[src/rtl/keypad_scanner_if.sv]
// Keypad scanner signal bundle: raw keypad rows/columns plus the
// debounced key stream presented to the lock decider.
interface keypad_scanner_if;
   logic [3:0] row_in;   // keypad rows, active-low, asynchronous to clk
   logic [2:0] col_out;  // column strobes, active-low, one-cold
   logic [3:0] Code_1;   // encoded key, stable between accepted presses
   logic       Valid_1;  // press-accepted pulse
   logic       S_Row;    // debounced key-held flag

   // Scanner side: reads the rows, drives the strobes and the key stream
   modport master (
      input  row_in,
      output col_out,
      output Code_1,
      output Valid_1,
      output S_Row
   );

   // Keypad/consumer side
   modport slave (
      output row_in,
      input  col_out,
      input  Code_1,
      input  Valid_1,
      input  S_Row
   );
endinterface

[src/rtl/keypad_scanner.sv]
// 4x3 matrix keypad scanner: column strobing, 2-flop row synchronizer,
// per-round classification (none / single key / multiple keys), round-based
// press/release debouncing and a fixed-width press-accepted pulse.
module keypad_scanner #(
   parameter int SCAN_DIV  = 1000,  // clk cycles per column slot
   parameter int DEB_CNT   = 16,    // identical rounds to accept press/release
   parameter int VALID_LEN = 4      // Valid_1 pulse width in clk cycles
) (
   input  logic              clk,
   input  logic              reset_1,
   keypad_scanner_if.master  kp
);

   localparam int SLOT_W = (SCAN_DIV > 1) ? $clog2(SCAN_DIV) : 1;
   localparam int DEB_W  = $clog2(DEB_CNT + 1);
   localparam int VLD_W  = (VALID_LEN > 1) ? $clog2(VALID_LEN) : 1;

   localparam logic [SLOT_W-1:0] SLOT_LAST  = SLOT_W'(SCAN_DIV - 1);
   localparam logic [SLOT_W-1:0] SLOT_ONE   = SLOT_W'(1);
   localparam logic [DEB_W-1:0]  DEB_MAX    = DEB_W'(DEB_CNT);
   localparam logic [DEB_W-1:0]  DEB_ONE    = DEB_W'(1);
   localparam logic [VLD_W-1:0]  VLD_RELOAD = VLD_W'(VALID_LEN - 1);
   localparam logic [VLD_W-1:0]  VLD_ONE    = VLD_W'(1);

   typedef enum logic [1:0] {IDLE, DEBOUNCE, PRESSED} state_t;

   // Number of rows pulled low in one sample
   function automatic logic [2:0] count_low(input logic [3:0] low);
      return 3'(low[0]) + 3'(low[1]) + 3'(low[2]) + 3'(low[3]);
   endfunction

   // Index of the low row; only meaningful when exactly one row is low
   function automatic logic [1:0] row_index(input logic [3:0] low);
      if (low[0])      return 2'd0;
      else if (low[1]) return 2'd1;
      else if (low[2]) return 2'd2;
      else             return 2'd3;
   endfunction

   // Key code for a row/column intersection
   function automatic logic [3:0] encode_key(input logic [1:0] row, input logic [1:0] col);
      case ({row, col})
         4'b00_00: return 4'b0001;  // 1
         4'b00_01: return 4'b0010;  // 2
         4'b00_10: return 4'b0011;  // 3
         4'b01_00: return 4'b0100;  // 4
         4'b01_01: return 4'b0101;  // 5
         4'b01_10: return 4'b0110;  // 6
         4'b10_00: return 4'b0111;  // 7
         4'b10_01: return 4'b1000;  // 8
         4'b10_10: return 4'b1001;  // 9
         4'b11_00: return 4'b1011;  // *
         4'b11_01: return 4'b0000;  // 0
         4'b11_10: return 4'b1010;  // #
         default:  return 4'b0000;
      endcase
   endfunction

   logic [3:0]        sync_p0, sync_p1;
   logic [SLOT_W-1:0] slot_cnt;
   logic [1:0]        col_idx;
   logic [2:0]        col_reg;
   logic [1:0]        acc_cnt;   // intersections seen so far this round, saturates at 2
   logic [3:0]        acc_code;  // code of the first intersection seen this round

   state_t            state;
   logic [3:0]        cand;
   logic [DEB_W-1:0]  deb, rel;
   logic [3:0]        code_reg;
   logic              held_reg;
   logic              vld_arm;
   logic [VLD_W-1:0]  vld_left;
   logic              vld_reg;

   logic [3:0]        row_low;
   logic [2:0]        n_low;
   logic [1:0]        n_sat;
   logic [2:0]        hit_sum;
   logic [3:0]        sample_code;
   logic              slot_end, round_end;
   logic              rnd_none, rnd_key;
   logic [3:0]        rnd_code;

   // Classify the current sample and fold it into the round result
   always_comb begin
      row_low     = ~sync_p1;
      n_low       = count_low(row_low);
      n_sat       = (n_low > 3'd1) ? 2'd2 : n_low[1:0];
      sample_code = encode_key(row_index(row_low), col_idx);
      slot_end    = (slot_cnt == SLOT_LAST);
      round_end   = slot_end && (col_idx == 2'd2);
      hit_sum     = {1'b0, acc_cnt} + {1'b0, n_sat};
      rnd_none    = (hit_sum == 3'd0);
      rnd_key     = (hit_sum == 3'd1);
      rnd_code    = (acc_cnt == 2'd1) ? acc_code : sample_code;
   end

   // Row synchronizer, column strobing and per-round intersection accumulation
   always_ff @(posedge clk or negedge reset_1) begin
      if (!reset_1) begin
         sync_p0  <= 4'b1111;
         sync_p1  <= 4'b1111;
         slot_cnt <= '0;
         col_idx  <= 2'd0;
         col_reg  <= 3'b110;
         acc_cnt  <= 2'd0;
         acc_code <= 4'b0000;
      end else begin
         // stage p0 -> p1: metastability filter on the asynchronous rows
         sync_p0 <= kp.row_in;
         sync_p1 <= sync_p0;
         if (slot_end) begin
            slot_cnt <= '0;
            col_reg  <= {col_reg[1:0], col_reg[2]};
            if (col_idx == 2'd2) begin
               col_idx <= 2'd0;
               acc_cnt <= 2'd0;
            end else begin
               col_idx <= col_idx + 2'd1;
               acc_cnt <= (hit_sum >= 3'd2) ? 2'd2 : hit_sum[1:0];
               if (acc_cnt == 2'd0 && n_sat == 2'd1)
                  acc_code <= sample_code;
            end
         end else begin
            slot_cnt <= slot_cnt + SLOT_ONE;
         end
      end
   end

   // Debounce FSM with registered key code, held flag and Valid_1 pulse
   always_ff @(posedge clk or negedge reset_1) begin
      if (!reset_1) begin
         state    <= IDLE;
         cand     <= 4'b0000;
         deb      <= '0;
         rel      <= '0;
         code_reg <= 4'b0000;
         held_reg <= 1'b0;
         vld_arm  <= 1'b0;
         vld_left <= '0;
         vld_reg  <= 1'b0;
      end else begin
         // Pulse starts the cycle after the accept so Code_1 leads it by one cycle
         vld_arm <= 1'b0;
         if (vld_arm) begin
            vld_reg  <= 1'b1;
            vld_left <= VLD_RELOAD;
         end else if (vld_left != '0) begin
            vld_reg  <= 1'b1;
            vld_left <= vld_left - VLD_ONE;
         end else begin
            vld_reg  <= 1'b0;
         end

         if (round_end) begin
            unique case (state)
               IDLE: begin
                  if (rnd_key) begin
                     cand <= rnd_code;
                     if (DEB_CNT <= 1) begin
                        code_reg <= rnd_code;
                        held_reg <= 1'b1;
                        vld_arm  <= 1'b1;
                        deb      <= DEB_MAX;
                        rel      <= '0;
                        state    <= PRESSED;
                     end else begin
                        deb   <= DEB_ONE;
                        state <= DEBOUNCE;
                     end
                  end
               end
               DEBOUNCE: begin
                  if (rnd_key && rnd_code == cand) begin
                     if (deb + DEB_ONE >= DEB_MAX) begin
                        code_reg <= cand;
                        held_reg <= 1'b1;
                        vld_arm  <= 1'b1;
                        deb      <= DEB_MAX;
                        rel      <= '0;
                        state    <= PRESSED;
                     end else begin
                        deb <= deb + DEB_ONE;
                     end
                  end else begin
                     deb   <= '0;
                     state <= IDLE;
                  end
               end
               PRESSED: begin
                  // Any activity while held (including a different key) only restarts release timing
                  if (rnd_none) begin
                     if (rel + DEB_ONE >= DEB_MAX) begin
                        rel      <= '0;
                        deb      <= '0;
                        held_reg <= 1'b0;
                        state    <= IDLE;
                     end else begin
                        rel <= rel + DEB_ONE;
                     end
                  end else begin
                     rel <= '0;
                  end
               end
               default: state <= IDLE;
            endcase
         end
      end
   end

   assign kp.col_out = col_reg;
   assign kp.Code_1  = code_reg;
   assign kp.Valid_1 = vld_reg;
   assign kp.S_Row   = held_reg;

endmodule

[src/flat_wrapper.sv]
// flat-port wrapper written by rule: the top's interface ports become plain ports
module keypad_scanner_flat 
#(
   parameter int SCAN_DIV  = 1000,                               
   parameter int DEB_CNT   = 16,                                               
   parameter int VALID_LEN = 4                                          
)
  (clk, reset_1, kp_row_in, kp_col_out, kp_Code_1, kp_Valid_1, kp_S_Row);
  keypad_scanner_if kp_i ();
  input  logic clk;
  input  logic reset_1;
  input wire logic [$bits(kp_i.row_in)-1:0] kp_row_in;
  output wire logic [$bits(kp_i.col_out)-1:0] kp_col_out;
  output wire logic [$bits(kp_i.Code_1)-1:0] kp_Code_1;
  output wire logic [$bits(kp_i.Valid_1)-1:0] kp_Valid_1;
  output wire logic [$bits(kp_i.S_Row)-1:0] kp_S_Row;
  assign kp_i.row_in = kp_row_in;
  assign kp_col_out = kp_i.col_out;
  assign kp_Code_1 = kp_i.Code_1;
  assign kp_Valid_1 = kp_i.Valid_1;
  assign kp_S_Row = kp_i.S_Row;
  keypad_scanner #(.SCAN_DIV(SCAN_DIV), .DEB_CNT(DEB_CNT), .VALID_LEN(VALID_LEN)) u_core (.clk(clk), .reset_1(reset_1), .kp(kp_i));
endmodule
[config.mk]
export PLATFORM = asap7
export DESIGN_NAME = keypad_scanner_flat
export DESIGN_NICKNAME = d
export VERILOG_FILES = /design/src/rtl/keypad_scanner_if.sv /design/src/rtl/keypad_scanner.sv /design/src/flat_wrapper.sv
export SDC_FILE = /design/constraint.sdc
export NUM_CORES = 1
export LEC_CHECK = 0
export ABC_CLOCK_PERIOD_IN_PS = 960
export BUFFER_PORTS_ARGS = -buffer_cell BUFx4_ASAP7_75t_R
export CAP_MARGIN = 25
export CORE_MARGIN = 1.5
export CORE_UTILIZATION = 35
export CORNER = TC
export CTS_BUF_LIST = BUFx8_ASAP7_75t_R
export DETAILED_ROUTE_END_ITERATION = 10
export GPL_ROUTABILITY_DRIVEN = 0
export GPL_TIMING_DRIVEN = 0
export PLACE_DENSITY_LB_ADDON = 0.25
export SLEW_MARGIN = 10
export SYNTH_ARGS = -nofsm -noshare
export SYNTH_HDL_FRONTEND = slang
export SYNTH_SLANG_ARGS = --single-unit
[constraint.sdc]
# times in ps, capacitances in fF
create_clock -name clk -period 960 [get_ports clk]
set_input_delay 192 -clock clk [delete_from_list [all_inputs] [get_ports clk]]
set_output_delay 192 -clock clk [all_outputs]
set_load 2 [all_outputs]
==> results.toml, run 1 <==
[status]
status = "complete, no violations"

[yosys]
ys_types = 35
synth_area_leaders = "DFFASRHQNx1, OA21x2, INVx1"
synthArstFlopShare = 1.00
ys_warn_count = 1
synth_area_sq_um = 42.2
ys_ff_latch = 53
synthFlopType = "DFFASRHQNx1"
synth_common_cells = "DFFASRHQNx1, INVx1, OA21x2"
synth_top_area_frac = 0.476
synthCells = 292
syn_avg_cell_area_sq_um = 0.145
synth_most_common_cell = "DFFASRHQNx1"
synth-seq-area-share = 0.476
synth_top_cell_by_area = "DFFASRHQNx1"

[pwr]
p_comb_frac = 0.102
p_clk_frac = 0.450
switching_share = 0.304
power_frac_seq = 0.448
total_leakage_power_nw = 38.3
intPower_mw = 0.0611
net-switching-power_mw = 0.0268
power.density_mw_per_mm2 = 1780
peakVddDrop_mv = 1.30

[finish]
antenna_cells = 0
synthToLayoutAreaGrowth_pct = 16.8
multiInputGateArea_sq_um = 19.6
fin_util = 0.417
regArea_sq_um = 20.1
drive_gt1_frac = 0.287
fin_nets = 372
fillers = 607

[routing]
drt-total-wl_um = 653
via_per_inst = 6.04
drc_errors = 0
wl_per_cell_um = 1.46
drt_iter0_markers = 44
wl_m4_um = 35
wl_m2_um = 268
m3WireLength_um = 340
detailedRoute.firstPassIterationCount = 4
dr_total_vias = 2693
ant_nets = 0

[worst_hold_path]
holdCritPathClass = "reg2reg"

[job]
maxCapViolCount = 0

[clocking]
cts_tree = "done"
cts_inserted_buffers = 5
clkSinkCount = 53
cts-root-buf = "BUFx8"
clockBufferDepth = 2
ctsHoldBuffers = 0
cts_max_level = 2
worstSkewPairLatency_ps = 50
postCtsSetupBuffers = 0
cts_resized = 0
clk_pin_slew_ps = 20

[floorplanning]
core_area_sq_um = 118
fp.dieH_um = 14.0
die_area_sq_um = 196
start_util = 0.357
die_w_um = 14.0
rows = 40
io_pins = 15

[setup_path]
endpoint_kind = "flip-flop"
cp.arrival_ps = 500
cp.required_ps = 991
critPathMaxFanout = 6
criticalPathCategory = "reg2reg"
startpoint_type = "flip-flop"

[timing]
tightestPinTransition_ps = 139
tns_ps = 0
fin_worst_skew_ps = 3.10
min_period_over_period = 0.488
fmax_mhz = 2140
drv_slew = 0
slew_headroom = 0.567
setup_viol = 0
post-route-min-period_ps = 468
hold_viol = 0
rsz0062_at_grt = "false"

[global_route]
grt_pass1_wl_mm = 1.13
grt_start_max_net_pins = 54
grt_overflow = 0
gr-usage-all-layers = 0.0424
grt_pass1_vias = 2523

[place]
dp.final_hpwl_um = 492
numPortBuffers = 14
==> flip-flops by register name, summed over array words and instances, names as in the netlist, 2 cells and up <==
signal / count
u_core.acc_cnt: 2
u_core.slot_cnt: 10
u_core.cand: 4
u_core.acc_code: 4
u_core.state: 2
u_core.sync_p0: 4
u_core.vld_left: 2
u_core.sync_p1: 4
u_core.rel: 4
u_core.kp.col_out: 3
u_core.col_idx: 2
u_core.deb: 5
u_core.kp.Code_1: 4
==> path summary, 6_finish.rpt <==
| path | endpoint | slack, ps | startpoint | cells after the start |
|---|---|---|---|---|
| setup / recovery | u_core.deb[2]$_DFFE_PN0P_ | 492 | u_core.sync_p1[1]$_DFF_PN1_ | 9 |
| hold / removal | u_core.sync_p1[0]$_DFF_PN1_ | 46 | u_core.sync_p0[0]$_DFF_PN1_ | 1 |
| setup reg to reg | u_core.deb[2]$_DFFE_PN0P_ | 492 | u_core.sync_p1[1]$_DFF_PN1_ | 9 |
| hold reg to reg | u_core.sync_p1[0]$_DFF_PN1_ | 46 | u_core.sync_p0[0]$_DFF_PN1_ | 1 |
| max in group asynchronous | u_core.kp.col_out[1]$_DFFE_PN1P_ | 722 | reset_1 | 1 |
| min in group asynchronous | u_core.kp.Code_1[3]$_DFFE_PN0P_ | 164 | reset_1 | 1 |
==> power by group through the flow <==
stage               registers (mW)  logic, mW  clock network [mW]
finish                      0.0394    0.00899              0.0396
global route                0.0393    0.00962              0.0425
floorplan                   0.0405    0.00664                   0
global placement            0.0405    0.00898                   0
detailed placement          0.0405    0.00898                   0
CTS                         0.0394    0.00900              0.0405
==> critical path, cell delays in order (launching register included) <==
cell	delay, ps
DFFASRHQNx1	75
INVx1	33
FAx1	116
XNOR2x2	48
NAND2x1	8
OA211x2	44
OR2x2	29
OA211x2	47
INVx1	19
AO32x1	28
==> cells in the final DEF (no fill, tap or decap), drive strengths merged, types with 2 or more instances in the layout <==
master,instances
DFFASRHQN,53
TIEHI,53
INV,46
BUF,26
OA21,20
AND2,19
OR3,19
AO21,19
AND3,16
NAND2,16
OAI21,13
NOR2,11
OR2,10
AND4,7
OA211,7
XNOR2,7
AOI21,6
XOR2,3
OA22,3
AO211,2
AO32,2
==> area by class of cell <==
class | instances | share of cell area
flip-flops and latches | 53 | 0.407
multi-input cells | 188 | 0.398
well taps | 80 | 0.0473
tie cells | 53 | 0.0470
inverters | 43 | 0.0384
repair buffers | 14 | 0.0290
clock buffers | 5 | 0.0177
plain buffers | 7 | 0.0115
clock inverters | 3 | 0.00355
==> metrics by stage <==
| step | hold WS [ps] | setup slack, ps | cells | power [mW] | instance area (sq um) |
|---|---|---|---|---|---|
| floorplan | 46.6 | 529 | 344 | 0.0471 | 44.5 |
| global placement | 46.9 | 493 | 438 | 0.0495 | 48.3 |
| detailed placement | 47.0 | 490 | 438 | 0.0495 | 48.3 |
| CTS | 46.3 | 490 | 446 | 0.0889 | 49.3 |
| global route | 47.3 | 473 | 446 | 0.0914 | 49.3 |
| finish | 45.8 | 492 | 446 | 0.0880 | 49.3 |
==> cell families (layout without fill, tap and decap cells) <==
kind of cell,Yosys count,in the layout,synth area share
and+or+nand+nor,102,102,0.223
AOI/OAI and AO/OA,74,74,0.196
DFF,53,53,0.476
buffers and inverters,50,72,0.0583
xor gates and xnor gates,10,10,0.0383
adders and majority gates,2,2,0.00794
other,1,53,0.00104
==> routing by layer <==
metal	share of wire	vias up	GRT usage
M1	-	1064	-
M2	0.41	1517	0.0967
M3	0.52	97	0.0876
M4	0.054	15	0.0140
M5	0.014	0	0.00769
M6	0	0	0
M7	0	-	0
No activity file was read; power rests on OpenSTA's default activity.
==> run 2, diff against run 1 <==
ABC_CLOCK_PERIOD_IN_PS = 420   (was 960)
clock period = 420 ps   (was 960 ps; I/O delays follow)
==> results.toml, run 2 (same netlist as run 1, synthesis figures left out) <==
[floorplanning]
rows = 40
die_area_sq_um = 196
core_area_sq_um = 118
die_w_um = 14.0
io_pins = 15
start_util = 0.357
fp.dieH_um = 14.0

[clocking]
clk_pin_slew_ps = 20
cts-root-buf = "BUFx8"
worstSkewPairLatency_ps = 50
clkSinkCount = 53
cts_tree = "done"
cts_max_level = 2
clockBufferDepth = 2
cts_resized = 0
cts_inserted_buffers = 5

[setup_path]
critPathMaxFanout = 6
cp.arrival_ps = 447
cpMaxStageDelayCell = "DFFASRHQNx1"
slowest_delay_ps = 74
cp.required_ps = 465
criticalPathCategory = "reg2reg"
path_cells = "INVx2 > FAx1 > XNOR2x2 > NAND2x1 > OA211x2 > OR2x2 > OA211x2 > AO21x1 > AO32x1"
endpoint_kind = "flip-flop"
critPathMostFrequentCell = "OA211x2"
startpoint_type = "flip-flop"

[pwr]
power.density_mw_per_mm2 = 4080
peakVddDrop_mv = 2.02
total_leakage_power_nw = 38.6

[finish]
regMostFlops = "u_core.slot_cnt"
fin_util = 0.418
largestRegisters = "u_core.slot_cnt x10, u_core.deb x5"
drive_gt1_frac = 0.296
final_cell_mix = "DFFASRHQNx1, TIEHIx1, INVx1"
antenna_cells = 0
synthToLayoutAreaGrowth_pct = 17.3
fin_nets = 374
final_cell_area_sq_um = 49.5
largest_reg_flops = 10

[global_route]
grt_overflow = 0
grt_start_max_net_pins = 54
gr-usage-all-layers = 0.0435
grt_pass1_wl_mm = 1.16
grt_pass1_vias = 2595

[place]
numPortBuffers = 14
dp_slack_ps = -31.8
place_area_sq_um = 48.3
dp.final_hpwl_um = 492

[routing]
ant_nets = 0
via_per_inst = 6.01
drc_errors = 0
dr_total_vias = 2691
detailedRoute.firstPassIterationCount = 3
drt_iter0_markers = 34
wl_per_cell_um = 1.47
drt-total-wl_um = 657

[timing]
setup_viol = 0
tightestPinTransition_ps = 148
fmax_mhz = 2490
setup_ws_ps = 18.0
rsz0062_at_grt = "false"
min_period_over_period = 0.957
post-route-min-period_ps = 402
slew_headroom = 0.538
drv_slew = 0
tns_ps = 0
hold_viol = 0
fin_worst_skew_ps = 3.06

[job]
maxCapViolCount = 0

[status]
status = "complete, no violations"

[worst_hold_path]
holdCritPathClass = "in2reg"
==> run 2: cell types whose count changed in the layout (fill, tap and decap cells not counted) <==
cell   delta
BUFx3     +2
INVx2     +2
INVx1     -2
==> run 2: worst max-delay path, delay by kind of cell, from the launching register on <==
family	cells	cell delay, ps
AOI/OAI and AO/OA	4	149
xor gates and xnor gates	1	41
adders and majority gates	1	71
buffers and inverters	1	21
DFF	1	74
and+or+nand+nor	2	37
==> run 2: final timing paths <==
check | from | to | slack [ps] | cells past startpoint
max in group asynchronous | reset_1 | u_core.sync_p0[2]$_DFF_PN1_ | 285 | 1
worst min register to register | u_core.sync_p0[0]$_DFF_PN1_ | u_core.sync_p1[0]$_DFF_PN1_ | 46 | 1
worst min-delay path | kp_row_in[3] | u_core.sync_p0[3]$_DFF_PN1_ | 41 | 1
min in group asynchronous | reset_1 | u_core.kp.Code_1[3]$_DFFE_PN0P_ | 52 | 1
worst max-delay path | u_core.sync_p1[1]$_DFF_PN1_ | u_core.deb[2]$_DFFE_PN0P_ | 18 | 9
worst max register to register | u_core.sync_p1[1]$_DFF_PN1_ | u_core.deb[2]$_DFFE_PN0P_ | 18 | 9
==> run 2: layout make-up <==
class                   count  area (sq um)
clock buffers               5         0.875
clock inverters             3         0.175
tie cells                  53          2.32
repair buffers             16          1.60
multi-input cells         188          19.6
inverters                  43          1.92
well taps                  80          2.33
plain buffers               7         0.569
flip-flops and latches     53          20.1
fillers                   606          68.9
==> run 2: per-stage QoR <==
step | cells | total power [mW] | hold slack, ps
6_report | 448 | 0.202 | 40.7
5_1_grt | 448 | 0.211 | 38.6
4_1_cts | 447 | 0.204 | 40.7
3_5_place_dp | 438 | 0.113 | 47.4
3_3_place_gp | 438 | 0.113 | 47.0
2_1_floorplan | 344 | 0.108 | 46.6
==> run 2: repair_timing <==
item | CTS | global route
hold buffers | 0 | 0
setup endpoints to repair | 14 | 1
gates cloned | 0 | 0
setup buffers | 1 | 1
pin swaps | 1 | 0
==> run 2: metal layers <==
metal | vias to the layer above | routed length (um) | track usage | share of wire
M1 | 1069 | - | - | -
M7 | - | 0 | 0 | 0
M6 | 0 | 0 | 0 | 0
M2 | 1540 | 274 | 0.0963 | 0.42
M4 | 8 | 32 | 0.0134 | 0.049
M5 | 0 | 6 | 0.00644 | 0.0091
M3 | 74 | 344 | 0.0941 | 0.52
==> run 2: report_power, final <==
group / switching [mW] / total, mW / internal, mW / leakage, nW
registers: 0.000498 / 0.0900 / 0.0895 / 7.96
logic: 0.0133 / 0.0214 / 0.00803 / 29.3
clock network: 0.0478 / 0.0907 / 0.0429 / 1.35
==> run 3, diff against run 2 <==
CORE_UTILIZATION = 44   (was 35)
==> results.toml, run 3 (same netlist as run 1, synthesis figures left out) <==
[timing]
drv_slew = 0
slew_headroom = 0.525
fin_worst_skew_ps = 2.99
setup_viol = 0
fmax_mhz = 2480
tightestPinTransition_ps = 152
post-route-min-period_ps = 404
hold_viol = 0
min_period_over_period = 0.961
rsz0062_at_grt = "false"
holdWs_ps = 41.3

[routing]
wl_m4_um = 33
wl_m2_um = 261
m3WireLength_um = 363
drt_iter0_markers = 63
detailedRoute.firstPassIterationCount = 4
wl_per_cell_um = 1.50
via_per_inst = 6.19
dr_total_vias = 2750
drt-total-wl_um = 666
drc_errors = 0
ant_nets = 0

[pwr]
peakVddDrop_mv = 2.43
power.density_mw_per_mm2 = 4240
total_leakage_power_nw = 39.6

[finish]
largestRegisters = "u_core.slot_cnt x10, u_core.deb x5"
final_cells = 444
regMostFlops = "u_core.slot_cnt"
synthToLayoutAreaGrowth_pct = 18.4
largest_reg_flops = 10
drive_gt1_frac = 0.313
final_cell_mix = "DFFASRHQNx1, TIEHIx1, INVx1"
final_cell_area_sq_um = 50.0
antenna_cells = 0
fin_nets = 381

[floorplanning]
io_pins = 15
core_area_sq_um = 92.4
die_area_sq_um = 164
fp.dieH_um = 12.8
rows = 35
die_w_um = 12.8
start_util = 0.457

[setup_path]
critPathMaxFanout = 7
path_cells = "BUFx6f > INVx2 > FAx1 > BUFx3 > XNOR2x2 > NAND2x1 > OA211x2 > OR2x2 > OA211x2 > AO21x1 > AO32x1"
criticalPathCategory = "reg2reg"
cpMaxStageDelayCell = "DFFASRHQNx1"
cp.arrival_ps = 448
path_buf_inv = 3
slowest_delay_ps = 60
startpoint_type = "flip-flop"
cp.required_ps = 464
crit_family = "compound AO/OA/AOI/OAI gates"
critPathMostFrequentCell = "OA211x2"
endpoint_kind = "flip-flop"

[clocking]
cts_tree = "done"
worstSkewPairLatency_ps = 49
clockBufferDepth = 2
cts_max_level = 2
clk_pin_slew_ps = 19
clkSinkCount = 53
cts-root-buf = "BUFx8"
cts_inserted_buffers = 5

[global_route]
grt_start_max_net_pins = 54
grt_pass1_wl_mm = 1.15
grt_pass1_vias = 2612
grt_overflow = 0
gr-usage-all-layers = 0.0513

[status]
status = "complete, no violations"

[job]
maxCapViolCount = 0

[place]
dp.final_hpwl_um = 492
dp.cells = 428
numPortBuffers = 14
place_area_sq_um = 48.0

[worst_hold_path]
holdCritPathClass = "in2reg"
[run 3: cell types whose count changed in the layout (fill, tap and decap cells not counted)]
cell    delta
INVx1      -2
BUFx6f     +1
BUFx3      +6
BUFx8      +1
[run 3: repair_timing]
item,in CTS,in global routing
pin swaps,1,5
endpoints found under the setup margin,13,3
gates resized for setup,0,1
setup buffers,2,7
hold buffers,0,0
[run 3: final timing paths]
check | endpoint | slack, ps | from | cells after the start
setup / recovery | u_core.deb[3]$_DFFE_PN0P_ | 16 | u_core.sync_p1[0]$_DFF_PN1_ | 11
hold / removal | u_core.sync_p0[0]$_DFF_PN1_ | 41 | kp_row_in[0] | 1
setup reg to reg | u_core.deb[3]$_DFFE_PN0P_ | 16 | u_core.sync_p1[0]$_DFF_PN1_ | 11
hold reg to reg | u_core.sync_p1[0]$_DFF_PN1_ | 46 | u_core.sync_p0[0]$_DFF_PN1_ | 1
max in group asynchronous | u_core.kp.col_out[2]$_DFFE_PN1P_ | 282 | reset_1 | 1
min in group asynchronous | u_core.kp.Code_1[2]$_DFFE_PN0P_ | 52 | reset_1 | 1
[run 3: report_power, final]
part | internal [mW] | total [mW] | switching, mW
clock network | 0.0499 | 0.0976 | 0.0476
logic | 0.0101 | 0.0242 | 0.0140
registers | 0.0895 | 0.0901 | 0.000535
total | 0.150 | 0.212 | 0.0622
[run 3: cell type report]
cell class,instances,area (sq um)
multi-input cells,188,19.6
clock buffers,6,1.05
clock inverters,1,0.0875
fillers,496,42.4
plain buffers,7,0.627
inverters,43,1.92
tie cells,53,2.32
flip-flops and latches,53,20.1
repair buffers,23,2.22
well taps,70,2.04
[run 3: layer usage]
layer / part of all wire / global-route usage / up-vias
M4: 0.050 / 0.0157 / 9
M3: 0.55 / 0.112 / 81
M1: - / - / 1081
M5: 0.011 / 0.00746 / 0
M6: 0 / 0 / 0
M2: 0.39 / 0.113 / 1579
M7: 0 / 0 / -
[run 3: through the flow]
step / setup TNS (ps) / utilization / power (mW) / worst slack, ps
2_1_floorplan: 0 / - / 0.108 / 1.11
3_3_place_gp: -127 / 0.520 / 0.113 / -27.3
3_5_place_dp: -157 / 0.520 / 0.113 / -29.7
4_1_cts: 0 / 0.534 / 0.211 / 11.3
5_1_grt: 0 / 0.541 / 0.220 / 0.0682
6_report: 0 / 0.541 / 0.212 / 16.3
